===== src/rtl/sram_ctrl_pkg.sv =====
// ---------------------------------------------------------------------------
// sram_ctrl_pkg
// Shared types and constants for the SRAM request-side controller.
//   state_t   : controller state encoding
//   LAT_W     : width of the read-latency down-counter (RD_LAT up to 4)
//   CLEAR_VAL : fill value written by the clear sequence and used on reset
// ---------------------------------------------------------------------------
package sram_ctrl_pkg;

  typedef enum logic [2:0] {
    IDLE  = 3'd0,
    WRITE = 3'd1,
    READ  = 3'd2,
    RSP   = 3'd3,
    CLEAR = 3'd4
  } state_t;

  localparam int LAT_W = 3;

  localparam int unsigned CLEAR_VAL = 0;

endpackage


===== src/rtl/sram_ctrl.sv =====
// ---------------------------------------------------------------------------
// sram_ctrl
// Request-side initiator for a single-port synchronous SRAM. Accepts one
// read or write at a time on a valid/ready request port, drives the SRAM
// pins, and returns read data on a valid/ready response port. Writes are
// posted (no response).
//
// Optional build macro: MEM_CLEAR_EN
//   When defined, the controller leaves reset in CLEAR and writes CLEAR_VAL
//   to every SRAM address (one per cycle) before accepting requests; the
//   sram_addr register doubles as the clear counter. init_busy is high
//   while this runs. When undefined, init_busy is tied 0.
//
// Ports:
//   clk, rst_n              clock, asynchronous active-low reset
//   req_valid/req_ready     request handshake
//   req_we                  1 = write, 0 = read
//   req_addr, req_wdata     request address / write data
//   rsp_valid/rsp_ready     read response handshake
//   rsp_rdata               read data
//   init_busy               clear sequence running
//   sram_we, sram_addr,
//   sram_wdata, sram_rdata  SRAM pin interface
//
// States:
//   state | meaning
//   IDLE  | ready for a request
//   WRITE | sram_we high for one cycle with registered addr/data
//   READ  | waiting RD_LAT cycles for sram_rdata
//   RSP   | holding read data until rsp_ready
//   CLEAR | filling the SRAM with CLEAR_VAL after reset
// ---------------------------------------------------------------------------
module sram_ctrl
  import sram_ctrl_pkg::*;
#(
  parameter int DATA_W = 32,
  parameter int ADDR_W = 8,
  parameter int RD_LAT = 1
) (
  input  logic              clk,
  input  logic              rst_n,
  input  logic              req_valid,
  output logic              req_ready,
  input  logic              req_we,
  input  logic [ADDR_W-1:0] req_addr,
  input  logic [DATA_W-1:0] req_wdata,
  output logic              rsp_valid,
  input  logic              rsp_ready,
  output logic [DATA_W-1:0] rsp_rdata,
  output logic              init_busy,
  output logic              sram_we,
  output logic [ADDR_W-1:0] sram_addr,
  output logic [DATA_W-1:0] sram_wdata,
  input  logic [DATA_W-1:0] sram_rdata
);

`ifdef MEM_CLEAR_EN
  localparam state_t RESET_STATE = CLEAR;
`else
  localparam state_t RESET_STATE = IDLE;
`endif

  state_t             state_q;
  state_t             state_d;
  logic [LAT_W-1:0]   lat_q;
  logic               we_q;

  // Gated with rst_n so the port is never ready while reset is held.
  assign req_ready = rst_n && (state_q == IDLE);

`ifdef MEM_CLEAR_EN
  // The clear write is driven straight from the state so the fill starts on
  // the first edge after release and finishes in exactly 2**ADDR_W cycles.
  // rst_n gating keeps the SRAM write strobe low while reset is asserted.
  assign init_busy = (state_q == CLEAR);
  assign sram_we   = we_q || (rst_n && (state_q == CLEAR));
`else
  assign init_busy = 1'b0;
  assign sram_we   = we_q;
`endif

  always_ff @(posedge clk or negedge rst_n) begin
    if (!rst_n) begin
      state_q <= RESET_STATE;
    end else begin
      state_q <= state_d;
    end
  end

  always_comb begin
    state_d = state_q;
    case (state_q)
      IDLE: begin
        if (req_valid) begin
          state_d = req_we ? WRITE : READ;
        end
      end
      WRITE: state_d = IDLE;
      READ: begin
        if (lat_q == '0) begin
          state_d = RSP;
        end
      end
      RSP: begin
        if (rsp_ready) begin
          state_d = IDLE;
        end
      end
`ifdef MEM_CLEAR_EN
      CLEAR: begin
        if (sram_addr == '1) begin
          state_d = IDLE;
        end
      end
`endif
      default: state_d = IDLE;
    endcase
  end

  always_ff @(posedge clk or negedge rst_n) begin
    if (!rst_n) begin
      we_q       <= 1'b0;
      sram_addr  <= '0;
      sram_wdata <= DATA_W'(CLEAR_VAL);
      rsp_valid  <= 1'b0;
      rsp_rdata  <= '0;
      lat_q      <= '0;
    end else begin
      we_q <= 1'b0;
      case (state_q)
        IDLE: begin
          if (req_valid) begin
            sram_addr <= req_addr;
            if (req_we) begin
              sram_wdata <= req_wdata;
              we_q       <= 1'b1;
            end else begin
              lat_q <= LAT_W'(RD_LAT);
            end
          end
        end
        READ: begin
          if (lat_q == '0) begin
            rsp_rdata <= sram_rdata;
            rsp_valid <= 1'b1;
          end else begin
            lat_q <= lat_q - LAT_W'(1);
          end
        end
        RSP: begin
          if (rsp_ready) begin
            rsp_valid <= 1'b0;
          end
        end
`ifdef MEM_CLEAR_EN
        CLEAR: begin
          sram_wdata <= DATA_W'(CLEAR_VAL);
          if (sram_addr != '1) begin
            sram_addr <= sram_addr + ADDR_W'(1);
          end
        end
`endif
        default: ;
      endcase
    end
  end

endmodule


===== config.mk =====
export PLATFORM = ihp-sg13g2
export DESIGN_NAME = sram_ctrl
export DESIGN_NICKNAME = d
export VERILOG_FILES = /design/src/rtl/sram_ctrl_pkg.sv /design/src/rtl/sram_ctrl.sv
export SDC_FILE = /design/constraint.sdc
export NUM_CORES = 1
export LEC_CHECK = 0
export BUFFER_PORTS_ARGS = -buffer_cell sg13g2_buf_2
export CORE_UTILIZATION = 51
export DETAILED_ROUTE_END_ITERATION = 10
export GPL_TIMING_DRIVEN = 0
export HOLD_SLACK_MARGIN = 0.1
export PLACE_DENSITY = 0.95
export RECOVER_POWER = 50
export SYNTH_ARGS = -nofsm -noshare
export SYNTH_HDL_FRONTEND = slang
export SYNTH_SLANG_ARGS = --single-unit

===== constraint.sdc =====
create_clock -name clk -period 1.7 [get_ports clk]
set_input_delay 0.34 -clock clk [delete_from_list [all_inputs] [get_ports clk]]
set_output_delay 0.34 -clock clk [all_outputs]
set_load 0.05 [all_outputs]

Word-level counts from Yosys, hierarchy flattened
Cells that the tools add are included.

word-level totals
  bits in registers = 80
  latch bits = 0
  memory bits (writable) = 0
  memory bits (read-only) = 0
  input port bits = 77
  output and inout bits = 76
  logic and storage cells = 41
  memories kept = 0

cells by class
  add/sub/neg operators = 1
  $mul = 0
  div/mod/pow operators = 0
  magnitude comparators = 0
  eq/ne operators = 7
  shift-type cells = 0
  muxes and demuxes = 15
  bitwise logic cells = 0
  reduce and logical (&&, ||, !) cells = 11

operator list
  kind                   number
  $mux W3                6
  $ne A2 B2 Y1 const B   5
  $pmux W3 S3            1
  $reduce_and A3 Y1      3
  $eq A3 B2 Y1 const B   2
  $logic_not A3 Y1       2
  $pmux W3 S2            1
  $mux W1                5
  $reduce_and A2 Y1      2
  $reduce_and A4 Y1      1
  $reduce_bool A2 Y1     2
  $sub A3 B1 Y3 const B  1
  $mux W2                1
  $pmux W1 S2            1
  $logic_and A1 B1 Y1    1

Depth between registers and ports, before layout
Gate-level depths: netlist of run 1.

  depth after elaboration = 3
  mapped depth = 6

Least setup slack after synthesis of run 1
No wires, ideal clock.

  path kind = reg-to-output
  start point = reg state_q[0]
  end point = out req_ready
  arrival time = 0.546 ns
  data required time = 1.360 ns
  slack = 0.814 ns
  stages on the path, launching flop included = 4
  cell sequence = dfrbpq_1 -> buf_8 -> nor2_2 -> and2_1

between the ends
  word-level cells in the longest chain between the ends = 2

ends and longest elaborated chain
  what                      line             source
  start: declaration        sram_ctrl.sv:63  state_t state_q;
  start signal: assignment  sram_ctrl.sv:86  state_q <= state_d;
  $logic_not A3 Y1          sram_ctrl.sv:69  assign req_ready = rst_n && (state_q == IDLE);
  $logic_and A1 B1 Y1       sram_ctrl.sv:69
  end: declaration          sram_ctrl.sv:43  output logic req_ready,

No other way between the ends.

Worst setup path in the final report of run 1
  start point = in rst_n
  end point = out req_ready

between the ends
  word-level cells in the longest chain between the ends = 1

ends and longest elaborated chain
  what                 line             source
  start: declaration   sram_ctrl.sv:41  input logic rst_n,
  $logic_and A1 B1 Y1  sram_ctrl.sv:69

No other way between the ends.

==> out/metrics.cfg, run 1 <==
[run_status]
status = finished, violations left
violations = max-fanout violations

[drt]
wirelength_mm = 11.7
initialDrtViolationCount = 120
drc_errors = 0
postRouteAntennaNets = 0
routedWlPerCell_um = 30.6
drt_first_pass_iters = 4
dr_total_vias = 2048
via_per_inst = 5.36

[floorplan]
core_sq_um = 10700
rows = 27
fp.dieW_um = 140
die_y_um = 140
start_util_pct = 52.8
tapCellCount = 0
die_area_sq_um = 19600
pin_count = 153

[critical_path]
slowest_delay_ns = 0.23
crit_type = input pin to output pin
crit_path_start_kind = input pin
crit_top_cell = buf_2
slowest_stage = buf_1
path_max_fanout = 8
arrival_ns = 1.24
end_kind = output pin
cpLargestDelayFamily = buffers and inverters
path_cells = buf_2 -> buf_1 -> buf_1 -> buf_2 -> and2_1 -> buf_2
crit_required_ns = 1.36
worst-path-buf-inv = 5

[synthesis]
synth_nets = 269
synth.avg_cell_area_sq_um = 29.3
syn_inst = 192
ys_seq_area_share_pct = 68.7
synth.area.top_cells = dfrbpq_1 69%, mux2_1 23%, buf_8 1.7%, buf_4 1.3%, o21ai_1 0.81%
yosys.area.top_type_share_pct = 68.7
synth_top_area_cell = dfrbpq_1
synth_seq_cells = 79
synth.distinct_cells = 22
yosysWarnings = 1
syn_area_sq_um = 5630

[placed_design]
hpwlAfterDp_mm = 9.52
gp_congestion = 0.549
port_buffers = 151
placed_area_sq_um = 7160

[cts]
htreeDepth = 4
clk-insertion-delay-late_ns = 0.34
holdBufCountCts = 0
cts_tree = done
clk_pin_slew_worst_paths_ns = 0.03
cts_made_buffers = 17
cts_root_buffer = buf_4
cts_buffer_depth = 2
clock_sink_count = 79

[global_route]
track_usage_pct = 8.33
antenna_found_initial = 0
grt_pass1_wl_mm = 17.4
grt_max_degree = 17
grt-ovfl-total = 0
grt_pass1_vias = 2352

[sta]
holdWs_ns = 0.194
min_period_over_period_pct = 92.7
fin_skew_ns = 0.00205
min_period_ns = 1.58
max_slew_margin_pct = 88.4
drv_slew = 0
setup_violations = 0
grt_setup_unrepaired = no
final_hold_viol_count = 0
worst_slew_pin_slew_ns = 0.290
max_freq_mhz = 634
drv_fanout = 1

[finish]
syn_to_final_growth_pct = 32.3
fillCellCount = 468
drive_gt1_share_pct = 42.4
num_antenna_cells = 0
nNetsFinal = 460
final_cell_area_sq_um = 7460

[hold_path]
hold_class = input pin to flip-flop

[power]
cellLeakagePower_uw = 0.264
ir_drop_uv = 8160
power.density_nw_per_um2 = 1140

[job]
drv_cap = 0

[registers in the layout, summed over array words and instances (netlist names)]
name / cells
sram_we: 1
lat_q: 3
sram_wdata: 32
rsp_valid: 1
state_q: 2
sram_addr: 8
rsp_rdata: 32
[cell families (layout without fill, tap and decap cells)]
| logic type | after synthesis | in the layout | share of synthesized area [%] |
|---|---|---|---|
| DFF | 79 | 79 | 68.7 |
| muxes | 72 | 72 | 23.2 |
| and+or+nand+nor | 17 | 17 | 2.87 |
| other | 1 | 1 | 0.129 |
| buffers and inverters | 13 | 203 | 3.41 |
| AOI/OAI and AO/OA | 10 | 10 | 1.71 |
[timing repair]
| action | CTS | global route |
|---|---|---|
| setup endpoints to repair | 0 | 1 |
| setup buffers | 0 | 0 |
| resized for setup | 0 | 1 |
[final timing paths]
check | startpoint | to | slack (ns) | cells past startpoint
hold reg to reg | lat_q[2] | lat_q[2] | 0.30 | 1
hold / removal | req_wdata[30] | sram_wdata[30] | 0.19 | 2
min in group asynchronous | rst_n | sram_wdata[6] | 0.35 | 2
setup reg to reg | state_q[0] | rsp_rdata[21] | 0.27 | 8
max in group asynchronous | rst_n | rsp_rdata[25] | 0.85 | 4
setup / recovery | rst_n | req_ready | 0.12 | 6
[report_power, final]
group          switching [uW]  total, uW  internal [uW]
combinational            2080       3310           1230
sequential                295       4060           3760
clock                     453       1160            711
total                    2830       8530           5700
[metrics by stage]
stage                     std cells  total power [uW]  setup WS [ns]  setup TNS (ns)  utilization, %
after floorplan                 192              6450          0.814               0               -
after global placement          343              7360         -0.155          -0.155            65.6
after detailed placement        364              7490         0.0229               0            67.0
after CTS                       382              8680         0.0289               0            70.7
after global routing            382              8870         0.0191               0            69.8
final                           382              8530          0.124               0            69.8
[layout make-up]
class | instances | area, sq um | share of cell area [%]
Timing Repair Buffer | 172 | 1500 | 20.2
Tie cell | 1 | 7.26 | 0.0973
Clock buffer | 17 | 392 | 5.26
Clock inverter | 1 | 5.44 | 0.0730
Multi-Input combinational cell | 99 | 1550 | 20.8
Sequential cell | 79 | 3870 | 51.9
Buffer | 10 | 111 | 1.48
Inverter | 3 | 16.3 | 0.219
[cell usage after synthesis, drive strengths merged]
cell type,count
dfrbpq,79
mux2,72
buf,10
o21ai,5
a21oi,3
inv,3
nand2,3
nand2b,3
nand3,3
nor2,3
nor2b,2
a21o,1
a22oi,1
and2,1
nand3b,1
nor3,1
tielo,1
[worst reg2reg max path: stages, from the launching register on]
cell and delay [ns]:
dfrbpq_1 0.19, buf_8 0.07, buf_1 0.15, nor3_1 0.10
nand2_1 0.05, buf_1 0.18, buf_4 0.16, buf_1 0.20
mux2_1 0.22
[cells in the final DEF, fill, tap and decap left out, drive strengths merged, types with 3 or more instances in the layout]
| cell | instances |
|---|---|
| nand2 | 3 |
| nand3 | 3 |
| nand2b | 3 |
| a21oi | 3 |
| inv | 4 |
| o21ai | 5 |
| mux2 | 72 |
| dfrbpq | 79 |
| buf | 199 |
| nor2 | 3 |
[per-layer routing]
metal	wire, um	GRT usage [%]	up-vias
Metal4	46	0	0
Metal3	5020	12.5	13
Metal2	6610	22.0	917
Metal5	0	0	-
Metal1	-	-	1118
Note: power is estimated with default switching activity, not from simulation.
==> run 2, diff against run 1 <==
CORE_ASPECT_RATIO = 0.9   (was default)
==> run 2 against run 1 <==
Effect of this change:
- count of clock-buffer cells in the layout did not move
- largest cell class unchanged
- combinational power hardly changed
- register-to-register slack got worse by 0.04 ns
- routed wire length decreased by 1.7%
- final cell count shrank 0.26%
- the flow still finishes with violations (max-fanout violations)
- first-iteration DRC count up 18%
- setup slack better by 0.11 ns
==> out/metrics.cfg, run 2 (synthesized netlist as in run 1, its figures left out) <==
[sta]
grt_setup_unrepaired = no
fin_ws_ns = 0.235  ; +0.111 ns
drv_slew = 0  ; unchanged
fin_skew_ns = 0.00142  ; -0.000625 ns
drv_fanout = 1  ; unchanged
max_freq_mhz = 683  ; +7.6%
holdWs_ns = 0.205  ; +0.0109 ns
worst_slew_pin_slew_ns = 0.238  ; -0.0515 ns
setup_violations = 0  ; unchanged
setup_tns_ns = 0  ; unchanged
max_slew_margin_pct = 90.5  ; +2.1 points
min_period_ns = 1.47  ; -0.111 ns
final_hold_viol_count = 0  ; unchanged
min_period_over_period_pct = 86.2  ; -6.5 points

[finish]
nNetsFinal = 459  ; -0.22%
syn_to_final_growth_pct = 32.7
regArea_sq_um = 3870  ; unchanged
multiInputGateArea_sq_um = 1560  ; +0.47%
num_antenna_cells = 0  ; unchanged
drive_gt1_share_pct = 38.6  ; -3.8 points
top_regs = rsp_rdata: 32 flops, sram_wdata: 32 flops, sram_addr: 8 flops
fin_util_pct = 68.9  ; -0.93 points
layout_commonest_cell = buf_2
layout_common_cells = 120 x buf_2, 79 x dfrbpq_1, 72 x mux2_1
fillCellCount = 487  ; +4.1%

[critical_path]
path_max_fanout = 8  ; unchanged
crit_type = flip-flop to flip-flop
arrival_ns = 1.67  ; +0.43 ns
crit_path_start_kind = flip-flop
end_kind = flip-flop
crit_required_ns = 1.91  ; +0.55 ns

[drt]
wl_metal4_um = 193  ; +320%
drc_errors = 0  ; unchanged
dr_total_vias = 2088  ; +2.0%
postRouteAntennaNets = 0  ; unchanged
drt_first_pass_iters = 4  ; unchanged
wirelength_mm = 11.5  ; -1.7%
routedWlPerCell_um = 30.1  ; -1.4%
wl_metal2_mm = 6.42  ; -2.9%
via_per_inst = 5.48  ; +2.2%
wl_metal3_mm = 4.86  ; -3.1%
initialDrtViolationCount = 141  ; +18%

[power]
combPwrFrac_pct = 38.7  ; about the same
power_uw = 8480  ; -0.66%
cellLeakagePower_uw = 0.273  ; +3.4%
pwr-share-clk_pct = 13.5  ; about the same
p_int_uw = 5670  ; -0.55%
p_sw_share_pct = 33.1  ; -0.076 points
power.switching_uw = 2810  ; -0.89%
seqPwrFrac_pct = 47.8  ; +0.3 points
power.density_nw_per_um2 = 1130  ; -0.90%
ir_drop_uv = 17400  ; +110%

[run_status]
status = finished, violations left
violations = max-fanout violations

[cts]
htreeDepth = 4  ; unchanged
clk-insertion-delay-late_ns = 0.32  ; -0.02 ns
holdBufCountCts = 0  ; unchanged
cts_root_buffer = buf_4
post-cts-setup-buffer-count = 0  ; unchanged
cts_tree = done
cts_resized = 0  ; unchanged
cts_buffer_depth = 2  ; unchanged
clock_sink_count = 79  ; unchanged
cts_made_buffers = 17  ; unchanged
clk_pin_slew_worst_paths_ns = 0.03  ; about the same

[floorplan]
core_sq_um = 10900  ; +1.6%
start_util_pct = 51.9  ; -0.83 points
die_y_um = 135  ; -3.8%
fp.dieW_um = 146  ; +4.1%
tapCellCount = 0  ; unchanged
rows = 26  ; -3.7%
die_area_sq_um = 19600  ; about the same
pin_count = 153  ; unchanged

[placed_design]
gp_congestion = 0.561  ; +2.2%
port_buffers = 151  ; unchanged
pre_cts_slack_ns = 0.244  ; +0.221 ns
hpwlAfterDp_mm = 9.47  ; -0.50%

[global_route]
grt-ovfl-total = 0  ; unchanged
grt_pass1_wl_mm = 17.6  ; +1.4%
track_usage_pct = 8.22  ; -0.11 points
grt_pass1_vias = 2406  ; +2.3%
grt_max_degree = 17  ; unchanged
antenna_found_initial = 0  ; unchanged

[hold_path]
hold_class = input pin to flip-flop

[job]
drv_cap = 0  ; unchanged

==> run 2: cell count changes in the layout (fill, tap and decap cells not counted), sizes merged <==
cell  change
buf       -1
==> run 2: critical path, cell delays in order, from the launching register on <==
cell	delay (ns)
dfrbpq_1	0.19
buf_8	0.08
buf_1	0.15
nor3_1	0.09
nand2_1	0.05
buf_1	0.19
buf_4	0.16
buf_1	0.21
mux2_1	0.22
==> run 2: through the flow <==
stage / instances / cell area [sq um]
2_1_floorplan: 192 / 5630
3_3_place_gp: 343 / 7000
3_5_place_dp: 363 / 7150
4_1_cts: 381 / 7550
5_1_grt: 381 / 7470
6_report: 381 / 7470
==> run 2: worst paths after layout <==
check,startpoint,to,slack [ns],cells after the start
worst max-delay path,state_q[0],rsp_rdata[14],0.23,8
min in group asynchronous,rst_n,state_q[1],0.41,2
worst min-delay path,sram_rdata[16],rsp_rdata[16],0.20,2
max in group asynchronous,rst_n,sram_wdata[30],0.75,4
worst min register to register,lat_q[2],lat_q[2],0.29,1
worst max register to register,state_q[0],rsp_rdata[14],0.23,8
==> run 2: power groups by stage <==
stage               clock, uW  combinational (uW)  sequential [uW]
global placement            0                3300             4060
finish                   1150                3280             4050
detailed placement          0                3400             4080
global route             1240                3450             4140
CTS                      1170                3410             4070
floorplan                   0                1010             5450
==> run 2: metal layers <==
layer	up-vias	track usage [%]	part of all wire [%]
Metal5	-	0	0
Metal4	0	0.0487	1.7
Metal3	24	12.6	42
Metal2	940	21.5	56
Metal1	1124	-	-
==> run 2: cell type report <==
class / count / area share (%)
Buffer: 10 / 2.23
Clock buffer: 17 / 5.24
Clock inverter: 1 / 0.0728
Inverter: 3 / 0.218
Multi-Input combinational cell: 99 / 20.8
Sequential cell: 79 / 51.8
Tie cell: 1 / 0.0971
Timing Repair Buffer: 171 / 19.5
==> run 3, diff against run 2 <==
CORE_UTILIZATION = 35   (was 51)
GPL_TIMING_DRIVEN = 1   (was 0)
PLACE_DENSITY = 0.73   (was 0.95)
==> run 3 against run 2 <==
Effect of this change:
- the run still ends with max-fanout violations unresolved
- non-clock buffer count down 3
- sequential power about the same
- via count fell by 1.3%
- die area grew 33%
- routed wire length shrank 0.56%
- clock skew grew 0.00085 ns
- highest routed layer unchanged
- combinational power decreased by 2%
- fmax increased by 15%
==> out/metrics.cfg, run 3 (synthesized netlist as in run 1, its figures left out) <==
[global_route]
grt-ovfl-total = 0  ; unchanged
grt_pass1_vias = 2409  ; +0.12%
antenna_found_initial = 0  ; unchanged
grt_max_degree = 17  ; unchanged
track_usage_pct = 6.03  ; -2.2 points
grt_pass1_wl_mm = 16.9  ; -3.9%

[drt]
initialDrtViolationCount = 81  ; -43%
drt_first_pass_iters = 4  ; unchanged
routedWlPerCell_um = 30.2  ; +0.23%
wirelength_mm = 11.4  ; -0.56%
via_per_inst = 5.45  ; -0.51%
drc_errors = 0  ; unchanged
postRouteAntennaNets = 0  ; unchanged
dr_total_vias = 2061  ; -1.3%

[floorplan]
tapCellCount = 0  ; unchanged
pin_count = 153  ; unchanged
fp.dieW_um = 169  ; +16%
start_util_pct = 36.0  ; -16 points
die_y_um = 155  ; +15%
core_sq_um = 15600  ; +44%
rows = 31  ; +19%
die_area_sq_um = 26200  ; +33%

[critical_path]
arrival_ns = 1.48  ; -0.19 ns
crit_type = flip-flop to flip-flop
worstSetupEndpoint = sram_wdata[22]
crit_required_ns = 1.91  ; about the same
r2r.worst_path.cells = 5  ; -3
r2r_start = state_q[1]
end_kind = flip-flop
rrSetupSlack_ns = 0.43  ; +0.19 ns
r2r-end = sram_wdata[22]
startpoint = state_q[1]
crit_path_start_kind = flip-flop
path_max_fanout = 8  ; unchanged

[cts]
cts_root_buffer = buf_4
clk_pin_slew_worst_paths_ns = 0.03  ; about the same
cts_resized = 0  ; unchanged
cts_tree = done
cts_made_buffers = 17  ; unchanged
clock_sink_count = 79  ; unchanged
post-cts-setup-buffer-count = 0  ; unchanged
clk-insertion-delay-late_ns = 0.33  ; about the same
holdBufCountCts = 0  ; unchanged
htreeDepth = 4  ; unchanged
cts_buffer_depth = 2  ; unchanged

[sta]
final_hold_viol_count = 0  ; unchanged
min_period_over_period_pct = 74.8  ; -11 points
worst_slew_pin_slew_ns = 0.291  ; +0.0523 ns
max_freq_mhz = 787  ; +15%
max_slew_margin_pct = 88.4  ; -2.1 points
grt_setup_unrepaired = no
min_period_ns = 1.27  ; -0.194 ns
fin_skew_ns = 0.00227  ; +0.000847 ns
holdWs_ns = 0.202  ; -0.00331 ns
setup_violations = 0  ; unchanged
drv_fanout = 1  ; unchanged
fin_ws_ns = 0.429  ; +0.194 ns
setup_tns_ns = 0  ; unchanged
drv_slew = 0  ; unchanged

[finish]
fillCellCount = 879  ; +80%
num_antenna_cells = 0  ; unchanged
drive_gt1_share_pct = 39.2  ; +0.57 points
top_regs = rsp_rdata: 32 flops, sram_wdata: 32 flops, sram_addr: 8 flops
nNetsFinal = 456  ; -0.65%
layout_commonest_cell = buf_2
layout_common_cells = 130 x buf_2, 79 x dfrbpq_1, 72 x mux2_1
fin_util_pct = 47.2  ; -22 points
syn_to_final_growth_pct = 30.9
final_cell_area_sq_um = 7380  ; -1.3%

[hold_path]
hold_path_depth = 2  ; unchanged
hp-start = req_wdata[26]
hold_class = input pin to flip-flop

[power]
ir_drop_uv = 8640  ; -50%
cellLeakagePower_uw = 0.571  ; +110%
power.density_nw_per_um2 = 1140  ; +0.65%

[placed_design]
port_buffers = 151  ; unchanged
hpwlAfterDp_mm = 9.23  ; -2.5%
gp_congestion = 0.592  ; +5.4%
placed_area_sq_um = 7030  ; -1.7%
pre_cts_slack_ns = 0.398  ; +0.153 ns

[job]
drv_cap = 0  ; unchanged

[run_status]
status = finished, violations left
violations = max-fanout violations

==> run 3: worst max-delay path: stages (launching register included) <==
cell,delay (ns)
dfrbpq_1,0.21
nor2_1,0.13
nand3_1,0.24
buf_2,0.19
buf_1,0.21
mux2_1,0.18
==> run 3: how the worst min path moves through the flow <==
stage,end,slack (ns)
after floorplan,lat_q[2],0.27
after global placement,lat_q[2],0.28
after detailed placement,lat_q[2],0.29
after CTS,rsp_rdata[29],0.18
after global routing,sram_addr[5],0.17
final,sram_wdata[26],0.20
==> run 3: final cells by class <==
cell class	count	area, sq um	share of cell area [%]
flip-flops and latches	79	3870	52.5
multi-input cells	99	1560	21.1
repair buffers	178	1530	20.7
clock buffers	17	392	5.31
inverters	3	16.3	0.221
tie cells	1	7.26	0.0984
clock inverters	1	5.44	0.0738
==> run 3: metal layers <==
layer	share of wire [%]	vias to the layer above	wire (um)	track usage (%)
Metal2	50	930	5660	13.3
Metal4	0.67	0	76	0
Metal1	-	1116	-	-
Metal5	0	-	0	0
Metal3	50	15	5680	11.0
==> run 3: through the flow <==
| step | std cells | power [uW] |
|---|---|---|
| 2_1_floorplan | 192 | 6450 |
| 3_3_place_gp | 360 | 7340 |
| 3_5_place_dp | 360 | 7380 |
| 4_1_cts | 378 | 8570 |
| 5_1_grt | 378 | 8790 |
| 6_report | 378 | 8420 |
==> run 3: where the power goes <==
part	switching, uW	internal, uW	total, uW
clock network	462	710	1170
logic	2040	1150	3200
registers	288	3760	4050
